===== config.mk =====
export PLATFORM = ihp-sg13g2
export DESIGN_NAME = demux_2to4_l1
export DESIGN_NICKNAME = d
export VERILOG_FILES = /design/src/rtl/demux_2to4_l1.sv
export SDC_FILE = /design/constraint.sdc
export NUM_CORES = 1
export LEC_CHECK = 0
export ABC_AREA = 1
export BUFFER_PORTS_ARGS = -buffer_cell sg13g2_buf_2
export CAP_MARGIN = 0
export CELL_PAD_IN_SITES_DETAIL_PLACEMENT = 1
export CELL_PAD_IN_SITES_GLOBAL_PLACEMENT = 1
export CORE_UTILIZATION = 35
export CTS_CLUSTER_SIZE = 7
export DETAILED_ROUTE_END_ITERATION = 12
export PLACE_DENSITY = 0.72
export SYNTH_ARGS = -nofsm -noshare
export SYNTH_HDL_FRONTEND = slang
export SYNTH_HIERARCHICAL = 1
export SYNTH_SLANG_ARGS = --single-unit

===== constraint.sdc =====
create_clock -name clk_2f -period 1.25 [get_ports clk_2f]
set_clock_uncertainty 0.2 [all_clocks]
set_input_delay 0.125 -clock clk_2f [delete_from_list [all_inputs] [get_ports clk_2f]]
set_output_delay 0.125 -clock clk_2f [all_outputs]
set_load 0.01 [all_outputs]

===== src/rtl/demux_2to4_l1.sv =====
// Level-1 receive demux: two interleaved byte streams split into four byte lanes.
// Optional DEMUX_L1_REALIGN_EN: a fully invalid pair drops a slice back to UNALIGNED.

module demux_l1_slice (
    input  logic       clk_2f,
    input  logic       reset,
    input  logic [7:0] data_in,
    input  logic       valid_in,
    output logic [7:0] data_even,
    output logic [7:0] data_odd,
    output logic       valid_even,
    output logic       valid_odd,
    output logic       aligned
);
    typedef enum logic {UNALIGNED = 1'b0, ALIGNED = 1'b1} state_t;

    state_t     state;
    logic       slot;
    logic [7:0] hold_d;
    logic       hold_v;

    always_ff @(posedge clk_2f or posedge reset) begin
        if (reset) begin
            state      <= UNALIGNED;
            slot       <= 1'b0;
            hold_d     <= 8'h00;
            hold_v     <= 1'b0;
            data_even  <= 8'h00;
            data_odd   <= 8'h00;
            valid_even <= 1'b0;
            valid_odd  <= 1'b0;
            aligned    <= 1'b0;
        end else if (state == UNALIGNED) begin
            // The aligning byte occupies slot 0, so the next cycle is slot 1.
            if (valid_in) begin
                state   <= ALIGNED;
                aligned <= 1'b1;
                slot    <= 1'b1;
                hold_d  <= data_in;
                hold_v  <= 1'b1;
            end
        end else if (!slot) begin
            hold_d <= data_in;
            hold_v <= valid_in;
            slot   <= 1'b1;
        end else begin
            data_even  <= hold_d;
            valid_even <= hold_v;
            data_odd   <= data_in;
            valid_odd  <= valid_in;
            slot       <= 1'b0;
`ifdef DEMUX_L1_REALIGN_EN
            if (!hold_v && !valid_in) begin
                state   <= UNALIGNED;
                aligned <= 1'b0;
            end
`endif
        end
    end
endmodule

module demux_2to4_l1 (
    input  logic       clk_2f,
    input  logic       reset,
    input  logic [7:0] data_in1,
    input  logic       valid_in1,
    input  logic [7:0] data_in2,
    input  logic       valid_in2,
    output logic [7:0] data_out0,
    output logic [7:0] data_out1,
    output logic [7:0] data_out2,
    output logic [7:0] data_out3,
    output logic       valid_out0,
    output logic       valid_out1,
    output logic       valid_out2,
    output logic       valid_out3,
    output logic       aligned1,
    output logic       aligned2
);
    localparam int NUM_STREAMS = 2;

    logic [NUM_STREAMS-1:0][7:0] din;
    logic [NUM_STREAMS-1:0]      vin;
    logic [NUM_STREAMS-1:0][7:0] dev, dod;
    logic [NUM_STREAMS-1:0]      vev, vod, algn;

    assign din = {data_in2, data_in1};
    assign vin = {valid_in2, valid_in1};

    // Slices are fully independent; no cross-stream alignment is attempted.
    for (genvar s = 0; s < NUM_STREAMS; s++) begin : g_slice
        demux_l1_slice u_slice (
            .clk_2f    (clk_2f),
            .reset     (reset),
            .data_in   (din[s]),
            .valid_in  (vin[s]),
            .data_even (dev[s]),
            .data_odd  (dod[s]),
            .valid_even(vev[s]),
            .valid_odd (vod[s]),
            .aligned   (algn[s])
        );
    end

    assign data_out0  = dev[0];
    assign data_out1  = dod[0];
    assign data_out2  = dev[1];
    assign data_out3  = dod[1];
    assign valid_out0 = vev[0];
    assign valid_out1 = vod[0];
    assign valid_out2 = vev[1];
    assign valid_out3 = vod[1];
    assign aligned1   = algn[0];
    assign aligned2   = algn[1];
endmodule


* Yosys cells after proc, flatten, opt, wreduce, memory -nomap -nowiden
Cells that the tools add are included. Widths: inputs -> output; s select.
Word-level totals: flip-flop bits (word level) 60, logic and storage cells 50
Cells by class: equal/unequal tests 2, multiplexer cells 20, bitwise gates (word level) 2, reduce and logical (&&, ||, !) cells 8
Operators by type and width (number):
- $mux 8 | 6
- $mux 1 | 14
- $reduce_and 2->1 | 6
- $ne 2x2->1 const B | 2
- $reduce_bool 2->1 | 2
- $not 1->1 | 2

* Depth between registers and ports, before layout
Gate-level depths: netlist (run 1).
depth after elaboration 2, gate-level depth with buffers 5, mapped depth without buffers 5

* Cells and area by module
Netlist (run 1), hierarchy kept.
By module, submodules not included:
- demux_l1_slice | times used 2, cells each 125, area an instance 2248.0 µm²

* Worst setup path before layout (run 1)
Ideal clock, no wire load.
kind register to register, from register g_slice[0].u_slice.slot, to register g_slice[0].u_slice.data_even[1], arrival 476 ps, setup slack 447 ps, cell stages (with the launch flop) 5, buffers on the path 2, period minus slack after synthesis 803 ps, cell sequence dfrbpq_1 -> nand2_2 -> buf_8 -> buf_4 -> o21ai_1
On the way: longest elaborated chain between the ends 1
RTL lines:
- start, declared | RTL line 18 | logic slot;
- start signal, assigned | RTL line 25 | slot <= 1'b0;
- start signal, assigned | RTL line 38 | slot <= 1'b1;
- start signal, assigned | RTL line 45 | slot <= 1'b1;
- $reduce_and 2->1 (no source line)
- end signal, assigned | RTL line 47 | data_even <= hold_d;
- end, declared | RTL line 9 | output logic [7:0] data_even,
Every way passes these cells. A chain may end at the register's enable or synchronous reset.

* Worst setup path after layout (run 1)
from input port valid_in2, to register g_slice[1].u_slice.hold_d[6]
On the way: longest elaborated chain between the ends 2
RTL lines:
- start, declared | RTL line 68 | input logic valid_in2,
- $reduce_bool 2->1 (no source line)
- $reduce_and 2->1 (no source line)
- end signal, assigned | RTL line 39 | hold_d <= data_in;
- end signal, assigned | RTL line 43 | hold_d <= data_in;
- end, declared | RTL line 19 | logic [7:0] hold_d;
Every way passes these cells.

==> impl_metrics.json, run 1 <==
{
  "outcome": "complete, but fails checks",
  "violations": "max-fanout violations",
  "grt_setup_unrepaired": "no",
  "clock_latency_ns": 0.33,
  "die_y_um": 148,
  "synth-compound-area-share_pct": 8.23,
  "grt_pass1_vias": 2120,
  "ys_seq_elements": 60,
  "antenna_found_initial": 0,
  "syn_nets": 270,
  "critical_path_arrival_ns": 1.20,
  "power.density_mw_per_mm2": 751,
  "ir_worst_vdd_uv": 5980,
  "leakage_nw": 414,
  "cts.sinks": 60,
  "cp-end-kind": "register",
  "clk_pin_slew_ns": 0.03,
  "overflow": 0,
  "grt.total_usage_pct": 5.59,
  "core-area_mm2": 0.0124,
  "synth_cells": 250,
  "area_growth_pct": 29.5,
  "maxCapViolCount": 0,
  "hp-class": "register to register",
  "synth_cell_types": 9,
  "grt_pass1_wl_um": 13400,
  "fin_crit_ns": 1.18,
  "dp_hpwl_um": 6230,
  "drv_fanout": 1,
  "die_area_mm2": 0.0220,
  "relSlewSlack_pct": 91.0,
  "final_nets": 385,
  "port_buffers": 57,
  "post_drt_wl_per_cell_um": 22.9,
  "critPathMaxFanout": 7,
  "synth-xor-area-share_pct": 0,
  "seq_area_frac_synth_pct": 65.4,
  "critPathRequiredTime_ns": 1.27,
  "drt_iter0_drc": 75,
  "finalSetupTns_ns": 0,
  "tightestPinTransition_ns": 0.226,
  "cts-root-buf": "buf_4",
  "viasPerCell": 5.24,
  "final.fill_count": 850,
  "synthSimpleGateAreaFrac_pct": 16.6,
  "drc": 0,
  "synth_area_mm2": 0.00450,
  "muxShareOfSynthArea_pct": 0,
  "synth_comb_area_leader": "simple AND/OR/NAND/NOR gates",
  "fin_crit_sh_pct": 94.7,
  "drt-pass1-iter-count": 4,
  "final_antenna_net_count": 0,
  "diodes": 0,
  "ys_top_cells_by_area": "dfrbpq_1 (65%), nand2_1 (12%), o21ai_1 (7.7%)",
  "setup_viol": 0,
  "htreeDepth": 4,
  "nWellTaps": 0,
  "grt_max_degree": 17,
  "cts_buffers": 17,
  "vias": 1924,
  "crit_type": "input port to register",
  "clk_path_buf_depth": 2,
  "gp_congestion": 0.476,
  "hold_viol_final": 0,
  "num_rows": 29,
  "drv_slew": 0,
  "yosysWarnings": 5,
  "start_util_pct": 36.4,
  "fmax_ghz": 0.845,
  "die_w_um": 148,
  "fin_util_pct": 47.1,
  "routed_wl_um": 8400,
  "synth_area_per_cell_um2": 18.0,
  "cts_tree": "built",
  "synth_top_area_cell": "dfrbpq_1",
  "yosys.area.top_type_share_pct": 65.4,
  "num_io_pins": 58,
  "drive_above_1_share_pct": 23.2,
  "critPathLaunchType": "input port"
}
logic make-up after synthesis:
logic type | count (synthesis)
compound gates | 40
simple gates | 96
buf+inv | 54
flops | 60
cell type report:
class | count | area [um^2] | area share [%]
multi-input combinational | 136 | 1120 | 19.2
timing repair buffer | 108 | 1120 | 19.3
clock inverter | 4 | 21.8 | 0.374
clock buffer | 17 | 392 | 6.73
sequential | 60 | 2940 | 50.5
inverter | 42 | 229 | 3.93
metal layers:
metal | vias to the layer above | routed length (um) | global-route usage, %
Metal3 | 4 | 3370 | 8.05
Metal4 | 0 | 7 | 0
Metal5 | - | 0 | 0
Metal2 | 867 | 5020 | 15.1
Metal1 | 1053 | - | -
per-stage QoR:
step / hold WS [ns] / cell area, um^2 / total power [W] / cells / setup slack, ns
floorplan: 0.0278 / 4500 / 0.00272 / 250 / 0.199
CTS: 0.0879 / 5820 / 0.00441 / 367 / 0.0257
global route: 0.0977 / 5820 / 0.00451 / 367 / 0.0187
finish: 0.0853 / 5820 / 0.00437 / 367 / 0.0667
detailed placement: 0.0781 / 5080 / 0.00283 / 326 / 0.190
global placement: 0.0715 / 5080 / 0.00282 / 326 / 0.233
power by group:
group | switching [W] | internal [W] | total (W)
logic | 0.0000948 | 0.000114 | 0.000209
clock network | 0.000554 | 0.000972 | 0.00153
registers | 0.0000280 | 0.00261 | 0.00263
total | 0.000677 | 0.00369 | 0.00437
cell usage in the layout, fill, tap and decap left out:
| cell | n |
|---|---|
| buf_2 | 59 |
| dlygate4sd3_1 | 20 |
| buf_1 | 26 |
| buf_4 | 1 |
| nand2_2 | 6 |
| buf_8 | 19 |
| inv_1 | 46 |
| o21ai_1 | 38 |
| dfrbpq_1 | 60 |
| a21o_1 | 2 |
| nand3_1 | 16 |
| nand2_1 | 74 |
flip-flops by register name (all words and copies together) (netlist names):
| name | cells |
|---|---|
| g_slice.u_slice/valid_even | 2 |
| g_slice.u_slice/state | 2 |
| g_slice.u_slice/data_even | 16 |
| g_slice.u_slice/aligned | 2 |
| g_slice.u_slice/hold_d | 16 |
| g_slice.u_slice/data_odd | 16 |
| g_slice.u_slice/slot | 2 |
| g_slice.u_slice/valid_odd | 2 |
| g_slice.u_slice/hold_v | 2 |
final timing paths:
path / cells past startpoint / slack [ns] / end / from
hold reg to reg: 2 / 0.09 / g_slice[1].u_slice/hold_d[2] / g_slice[1].u_slice/hold_d[2]
setup reg to reg: 5 / 0.08 / g_slice[1].u_slice/hold_d[6] / g_slice[1].u_slice/slot
max in group asynchronous: 4 / 0.23 / g_slice[0].u_slice/valid_odd / reset
setup / recovery: 7 / 0.07 / g_slice[1].u_slice/hold_d[6] / valid_in2
min in group asynchronous: 3 / 0.33 / g_slice[0].u_slice/hold_d[1] / reset
hold / removal: 2 / 0.09 / g_slice[1].u_slice/hold_d[2] / g_slice[1].u_slice/hold_d[2]
cell usage after synthesis:
cell type  count
a21o_1         2
buf_4          8
buf_8          4
dfrbpq_1      60
inv_1         42
nand2_1       74
nand2_2        6
nand3_1       16
o21ai_1       38
timing repair:
action / CTS / global route
setup buffers: 0 / 0
endpoints found under the hold margin: 48 / 0
gates resized for setup: 0 / 1
setup endpoints to repair: 0 / 1
hold buffers: 20 / 0
worst max-delay path, cell delays in order:
cell           delay (ns)
dlygate4sd3_1        0.36
buf_2                0.09
inv_1                0.06
nand2_2              0.11
nand3_1              0.05
dlygate4sd3_1        0.37
nand2_1              0.05
No activity file was read; power rests on OpenSTA's default activity.
==> run 2: changes to the inputs <==
SYNTH_HIERARCHICAL = not set   (was 1)
==> run 2 against run 1 <==
Effect of this change:
- the run still ends with max-fanout violations unresolved
- largest power group unchanged
- die area about the same
- area after synthesis down 0.12%
- first-iteration DRC count up 9.3%
- via count down 0.52%
==> impl_metrics.json, run 2 <==
{
  "outcome": "complete, but fails checks",
  "violations": "max-fanout violations",
  "ys_seq_elements": 60,
  "relSlewSlack_pct": 90.9,
  "synth_area_per_cell_um2": 18.0,
  "critPathRequiredTime_ns": 1.20,
  "grt.total_usage_pct": 5.56,
  "dp_hpwl_um": 6260,
  "seqCellArea_mm2": 0.00294,
  "synth_cells": 249,
  "placedCellCount": 324,
  "grt_pass1_wl_um": 13400,
  "viasPerCell": 5.26,
  "die_area_mm2": 0.0220,
  "hold_start": "g_slice[0].u_slice.data_odd[3]",
  "dr_wl_metal4_um": 29,
  "rr_endpoint": "g_slice[1].u_slice.data_even[0]",
  "final_area_mm2": 0.00577,
  "critPathLaunchType": "input port",
  "maxCapViolCount": 0,
  "drive_above_1_share_pct": 23.9,
  "placed_cell_area_mm2": 0.00505,
  "cts_buffers": 17,
  "hp-class": "register to register",
  "drc": 0,
  "gp_congestion": 0.462,
  "antenna_found_initial": 0,
  "power.density_mw_per_mm2": 753,
  "core-area_mm2": 0.0124,
  "holdPathEnd": "g_slice[0].u_slice.data_odd[3]",
  "hold_viol_final": 0,
  "reg2reg_from": "g_slice[1].u_slice.state",
  "cts_resized": 0,
  "yosys.area.top_type_share_pct": 65.5,
  "routed.top_layer": "Metal4",
  "finalSetupTns_ns": 0,
  "post_drt_wl_per_cell_um": 22.4,
  "synth_top_area_cell": "dfrbpq_1",
  "ys_top_cells_by_area": "dfrbpq_1 (65%), nand2_1 (12%), o21ai_1 (7.7%)",
  "power.total_w": 0.00435,
  "htreeDepth": 4,
  "crit_type": "input port to async pin",
  "overflow": 0,
  "top_regs": "g_slice.u_slice.data_even: 16 flops, g_slice.u_slice.data_odd: 16 flops, g_slice.u_slice.hold_d: 16 flops",
  "ir_worst_vdd_uv": 9350,
  "syn_nets": 269,
  "seq_area_frac_synth_pct": 65.5,
  "final_nets": 382,
  "final.fill_count": 843,
  "fmax_ghz": 0.904,
  "drv_slew": 0,
  "start_util_pct": 36.3,
  "wl_metal2_um": 4820,
  "port_buffers": 57,
  "area_growth_pct": 28.5,
  "cts_tree": "built",
  "leakage_nw": 418,
  "fin_crit_ns": 1.11,
  "drv_fanout": 1,
  "ys.flop_type": "dfrbpq_1",
  "fin_crit_sh_pct": 88.5,
  "nWellTaps": 0,
  "final_common_cell": "nand2_1",
  "yosys-top-cells-count": "nand2_1 (74), dfrbpq_1 (60), inv_1 (41)",
  "tightestPinTransition_ns": 0.229,
  "reg2reg_depth": 4,
  "cts.sinks": 60,
  "synth.most_common_cell": "nand2_1",
  "holdPathStages": 2,
  "clk_path_buf_depth": 2,
  "synth_area_mm2": 0.00449,
  "cts-root-buf": "buf_4",
  "multi_input_area_mm2": 0.00112,
  "grt_setup_unrepaired": "no",
  "die_w_um": 148,
  "grt_pass1_vias": 2112,
  "critPathMaxFanout": 8,
  "diodes": 0,
  "cp-end-kind": "async pin",
  "clock_latency_ns": 0.33,
  "vias": 1914,
  "synth_cell_types": 9,
  "clk_pin_slew_ns": 0.03,
  "final_cell_count_no_fill": 364,
  "critical_path_arrival_ns": 1.05,
  "final_cell_mix": "nand2_1 (74), buf_2 (61), dfrbpq_1 (60)",
  "metal3_wirelength_um": 3310,
  "drt_iter0_drc": 82,
  "num_rows": 29,
  "setup_viol": 0,
  "routed_wl_um": 8160,
  "final_antenna_net_count": 0,
  "num_io_pins": 58,
  "r2r_slack_ns": 0.21,
  "yosysWarnings": 1,
  "die_y_um": 148,
  "grt_max_degree": 17,
  "drt-pass1-iter-count": 4
}
-- run 2: layout make-up --
class	instances	area share [%]
clock inverters	4	0.377
multi-input cells	136	19.4
clock buffers	17	6.79
inverters	41	3.90
repair buffers	106	18.6
flip-flops and latches	60	50.9
-- run 2: where the power goes --
| part | internal (W) | switching, W |
|---|---|---|
| Clock | 0.000972 | 0.000537 |
| Sequential | 0.00261 | 0.0000277 |
| Combinational | 0.000110 | 0.0000928 |
-- run 2: critical path, stage by stage --
cell and delay (ns):
dlygate4sd3_1 0.36, buf_2 0.08, inv_2 0.09, buf_8 0.11, buf_4 0.09, buf_1 0.20
-- run 2: per-layer routing --
metal   GRT usage (%)  vias to the layer above
Metal3           8.07                       10
Metal5              0                        -
Metal2           15.0                      855
Metal4              0                        0
Metal1              -                     1049
-- run 2: timing repair --
action / in CTS / in global routing
setup buffers: 0 / 0
endpoints found under the hold margin: 49 / 0
hold buffers: 19 / 0
setup endpoints to repair: 0 / 0
-- run 2: worst max-delay path by stage --
stage | endpoint | from | cells past startpoint | slack (ns)
after global placement | g_slice[0].u_slice.hold_d[7] | g_slice[0].u_slice.state | 5 | 0.24
after floorplan | g_slice[0].u_slice.aligned | reset | 1 | 0.20
final | g_slice[0].u_slice.hold_d[5] | reset | 6 | 0.14
after global routing | g_slice[0].u_slice.hold_d[5] | reset | 6 | 0.09
after CTS | g_slice[0].u_slice.hold_d[5] | reset | 6 | 0.12
after detailed placement | g_slice[0].u_slice.data_odd[1] | reset | 5 | 0.16
-- run 2: kinds of logic (layout without fill, tap and decap cells) --
| kind of cell | after synthesis | after routing | share of synthesized area (%) |
|---|---|---|---|
| AND/OR/NAND/NOR | 96 | 96 | 16.6 |
| flip-flops | 60 | 60 | 65.5 |
| buffers and inverters | 53 | 168 | 9.66 |
| AO/OA/AOI/OAI | 40 | 40 | 8.24 |
-- run 2: metrics by stage --
step	util, %	hold WS (ns)	setup slack [ns]
2_1_floorplan	-	0.0278	0.199
4_1_cts	46.7	0.0868	0.120
6_report	46.7	0.0842	0.144
5_1_grt	46.7	0.0927	0.0852
3_3_place_gp	40.7	0.0734	0.241
3_5_place_dp	40.8	0.0781	0.156
==> run 3: changes to the inputs <==
ABC_AREA = not set   (was 1)
CAP_MARGIN = not set   (was 0)
PLACE_DENSITY = 0.69   (was 0.72)
==> run 3 against run 2 <==
Effect of this change:
- the run still ends with max-fanout violations unresolved
- synthesized cell count fell by 43%
- fmax barely moved
- critical path depth fell by 1
- cell count fell by 31%
- design area fell by 4.6%
- utilization rose by 1.3 points
- non-clock buffer count fell by 10
- global-route usage fell by 0.54 points
- via count fell by 27%
- die area fell by 5.4%
==> impl_metrics.json, run 3 <==
{
  "htreeDepth": 4,
  "cts_tree": "built",
  "clk_pin_slew_ns": 0.03,
  "p_switching_w": 0.000976,
  "critical_path_arrival_ns": 1.12,
  "vias": 1405,
  "final_cell_count_no_fill": 252,
  "combPwrFrac_pct": 14.3,
  "hp-class": "register to register",
  "final_cell_mix": "dfrbpq_1 (60), buf_2 (60), mux2_1 (53)",
  "yosys.area.top_type_share_pct": 70.4,
  "ys_top_cells_by_area": "dfrbpq_1 (70%), mux2_1 (23%), buf_8 (1.1%)",
  "ctsHoldBuffers": 19,
  "antenna_found_initial": 0,
  "maxCapViolCount": 0,
  "final.fill_count": 696,
  "synth_area_per_cell_um2": 29.6,
  "power.total_w": 0.00553,
  "clock_latency_ns": 0.33,
  "grt_pass1_wl_um": 11300,
  "drt_iter0_drc": 52,
  "pwr-share-clk_pct": 27.0,
  "cts.sinks": 60,
  "tightestPinTransition_ns": 0.233,
  "synth.most_common_cell": "dfrbpq_1",
  "clk_path_buf_depth": 2,
  "ys.flop_type": "dfrbpq_1",
  "overflow": 0,
  "hold_viol_final": 0,
  "dpl_worst_slack_ns": 0.170,
  "wl_metal2_um": 3730,
  "max_stage_delay_ns": 0.36,
  "critPathMaxFanout": 8,
  "gp_congestion": 0.542,
  "nWellTaps": 0,
  "final_antenna_net_count": 0,
  "grt_max_degree": 17,
  "num_io_pins": 58,
  "fmax_ghz": 0.904,
  "drive_above_1_share_pct": 31.7,
  "post_drt_wl_per_cell_um": 28.6,
  "synth_top_area_cell": "dfrbpq_1",
  "routed_wl_um": 7210,
  "seq_area_frac_synth_pct": 70.4,
  "worst_slack_ns": 0.144,
  "relSlewSlack_pct": 90.7,
  "setup_viol": 0,
  "outcome": "complete, but fails checks",
  "syn_nets": 161,
  "die_area_mm2": 0.0208,
  "power.density_mw_per_mm2": 1000,
  "num_rows": 28,
  "metal3_wirelength_um": 3490,
  "top_regs": "g_slice.u_slice.data_even: 16 flops, g_slice.u_slice.data_odd: 16 flops, g_slice.u_slice.hold_d: 16 flops",
  "drv_slew": 0,
  "crit_path_top_delay_cell": "dlygate4sd3_1",
  "violations": "max-fanout violations",
  "path_cells": "dlygate4sd3_1, buf_2, or2_1, and2_1, mux2_1",
  "placedCellCount": 212,
  "start_util_pct": 36.4,
  "internal_power_w": 0.00456,
  "fin_crit_sh_pct": 88.5,
  "cts_resized": 0,
  "crit_type": "input port to register",
  "finalSetupTns_ns": 0,
  "fin_crit_ns": 1.11,
  "dp_hpwl_um": 5390,
  "final_nets": 270,
  "die_y_um": 144,
  "cp-end-kind": "register",
  "cts_buffers": 17,
  "p_seq_share_pct": 58.8,
  "dr_wl_metal4_um": 0,
  "ir_worst_vdd_uv": 11100,
  "drc": 0,
  "yosys-top-cells-count": "dfrbpq_1 (60), mux2_1 (53), inv_1 (4), o21ai_1 (4)",
  "leakage_nw": 403,
  "viasPerCell": 5.58,
  "synth_area_mm2": 0.00417,
  "cts_setup_buffers": 0,
  "port_buffers": 57,
  "critPathRequiredTime_ns": 1.26,
  "drv_fanout": 1,
  "die_w_um": 144,
  "critPathLaunchType": "input port",
  "yosysWarnings": 1,
  "core-area_mm2": 0.0115,
  "switching_share_pct": 17.6,
  "diodes": 0,
  "grt_setup_unrepaired": "no",
  "grt.total_usage_pct": 5.02,
  "area_growth_pct": 31.9,
  "grt_pass1_vias": 1614,
  "ys_seq_elements": 60,
  "cts-root-buf": "buf_4",
  "synth_cell_types": 14,
  "drt-pass1-iter-count": 2,
  "synth_cells": 141
}
==> run 3: power groups by stage <==
stage | logic, W | registers (W) | clock network, W
2_1_floorplan | 0.000381 | 0.00330 | 0
3_3_place_gp | 0.000750 | 0.00328 | 0
3_5_place_dp | 0.000771 | 0.00328 | 0
4_1_cts | 0.000808 | 0.00326 | 0.00153
5_1_grt | 0.000860 | 0.00329 | 0.00162
6_report | 0.000790 | 0.00325 | 0.00149
==> run 3: cell type report <==
class	count	area [um^2]	share of cell area, %
clock buffer	17	392	7.12
multi-input combinational	71	1120	20.3
timing repair buffer	96	1010	18.4
sequential	60	2940	53.4
clock inverter	4	21.8	0.395
inverter	4	23.6	0.428
==> run 3: cells by family after synthesis <==
kind of cell / synth area share, %
muxes: 23.0
and+or+nand+nor: 2.17
AOI/OAI and AO/OA: 1.61
buffers and inverters: 2.78
DFF: 70.4
==> run 3: routing by layer <==
layer,track usage (%),part of all wire [%],vias up
Metal5,0,0,-
Metal4,0,0,0
Metal1,-,-,764
Metal2,11.7,52,641
Metal3,8.70,48,0
==> run 3: per-stage QoR <==
step	utilization [%]	hold WS (ns)	area, um^2
global route	48.0	0.0960	5510
detailed placement	41.7	0.0772	4780
floorplan	-	0.0390	4180
CTS	48.0	0.0859	5510
finish	48.0	0.0817	5510
global placement	41.7	0.0749	4780
==> run 3: path summary, 6_finish.rpt <==
check,from,to,slack [ns],cells after the start
hold / removal,g_slice[1].u_slice.aligned,g_slice[1].u_slice.aligned,0.08,1
setup / recovery,valid_in2,g_slice[1].u_slice.hold_d[0],0.14,5
setup reg to reg,g_slice[1].u_slice.state,g_slice[1].u_slice.hold_d[0],0.18,3
hold reg to reg,g_slice[1].u_slice.aligned,g_slice[1].u_slice.aligned,0.08,1
max in group asynchronous,reset,g_slice[1].u_slice.data_odd[4],0.27,5
min in group asynchronous,reset,g_slice[1].u_slice.data_even[3],0.33,4
==> run 3: critical path: cells and delay by family <==
| family | cells | cell delay, ns |
|---|---|---|
| simple gates | 2 | 0.33 |
| buf+inv | 2 | 0.45 |
| mux | 1 | 0.22 |
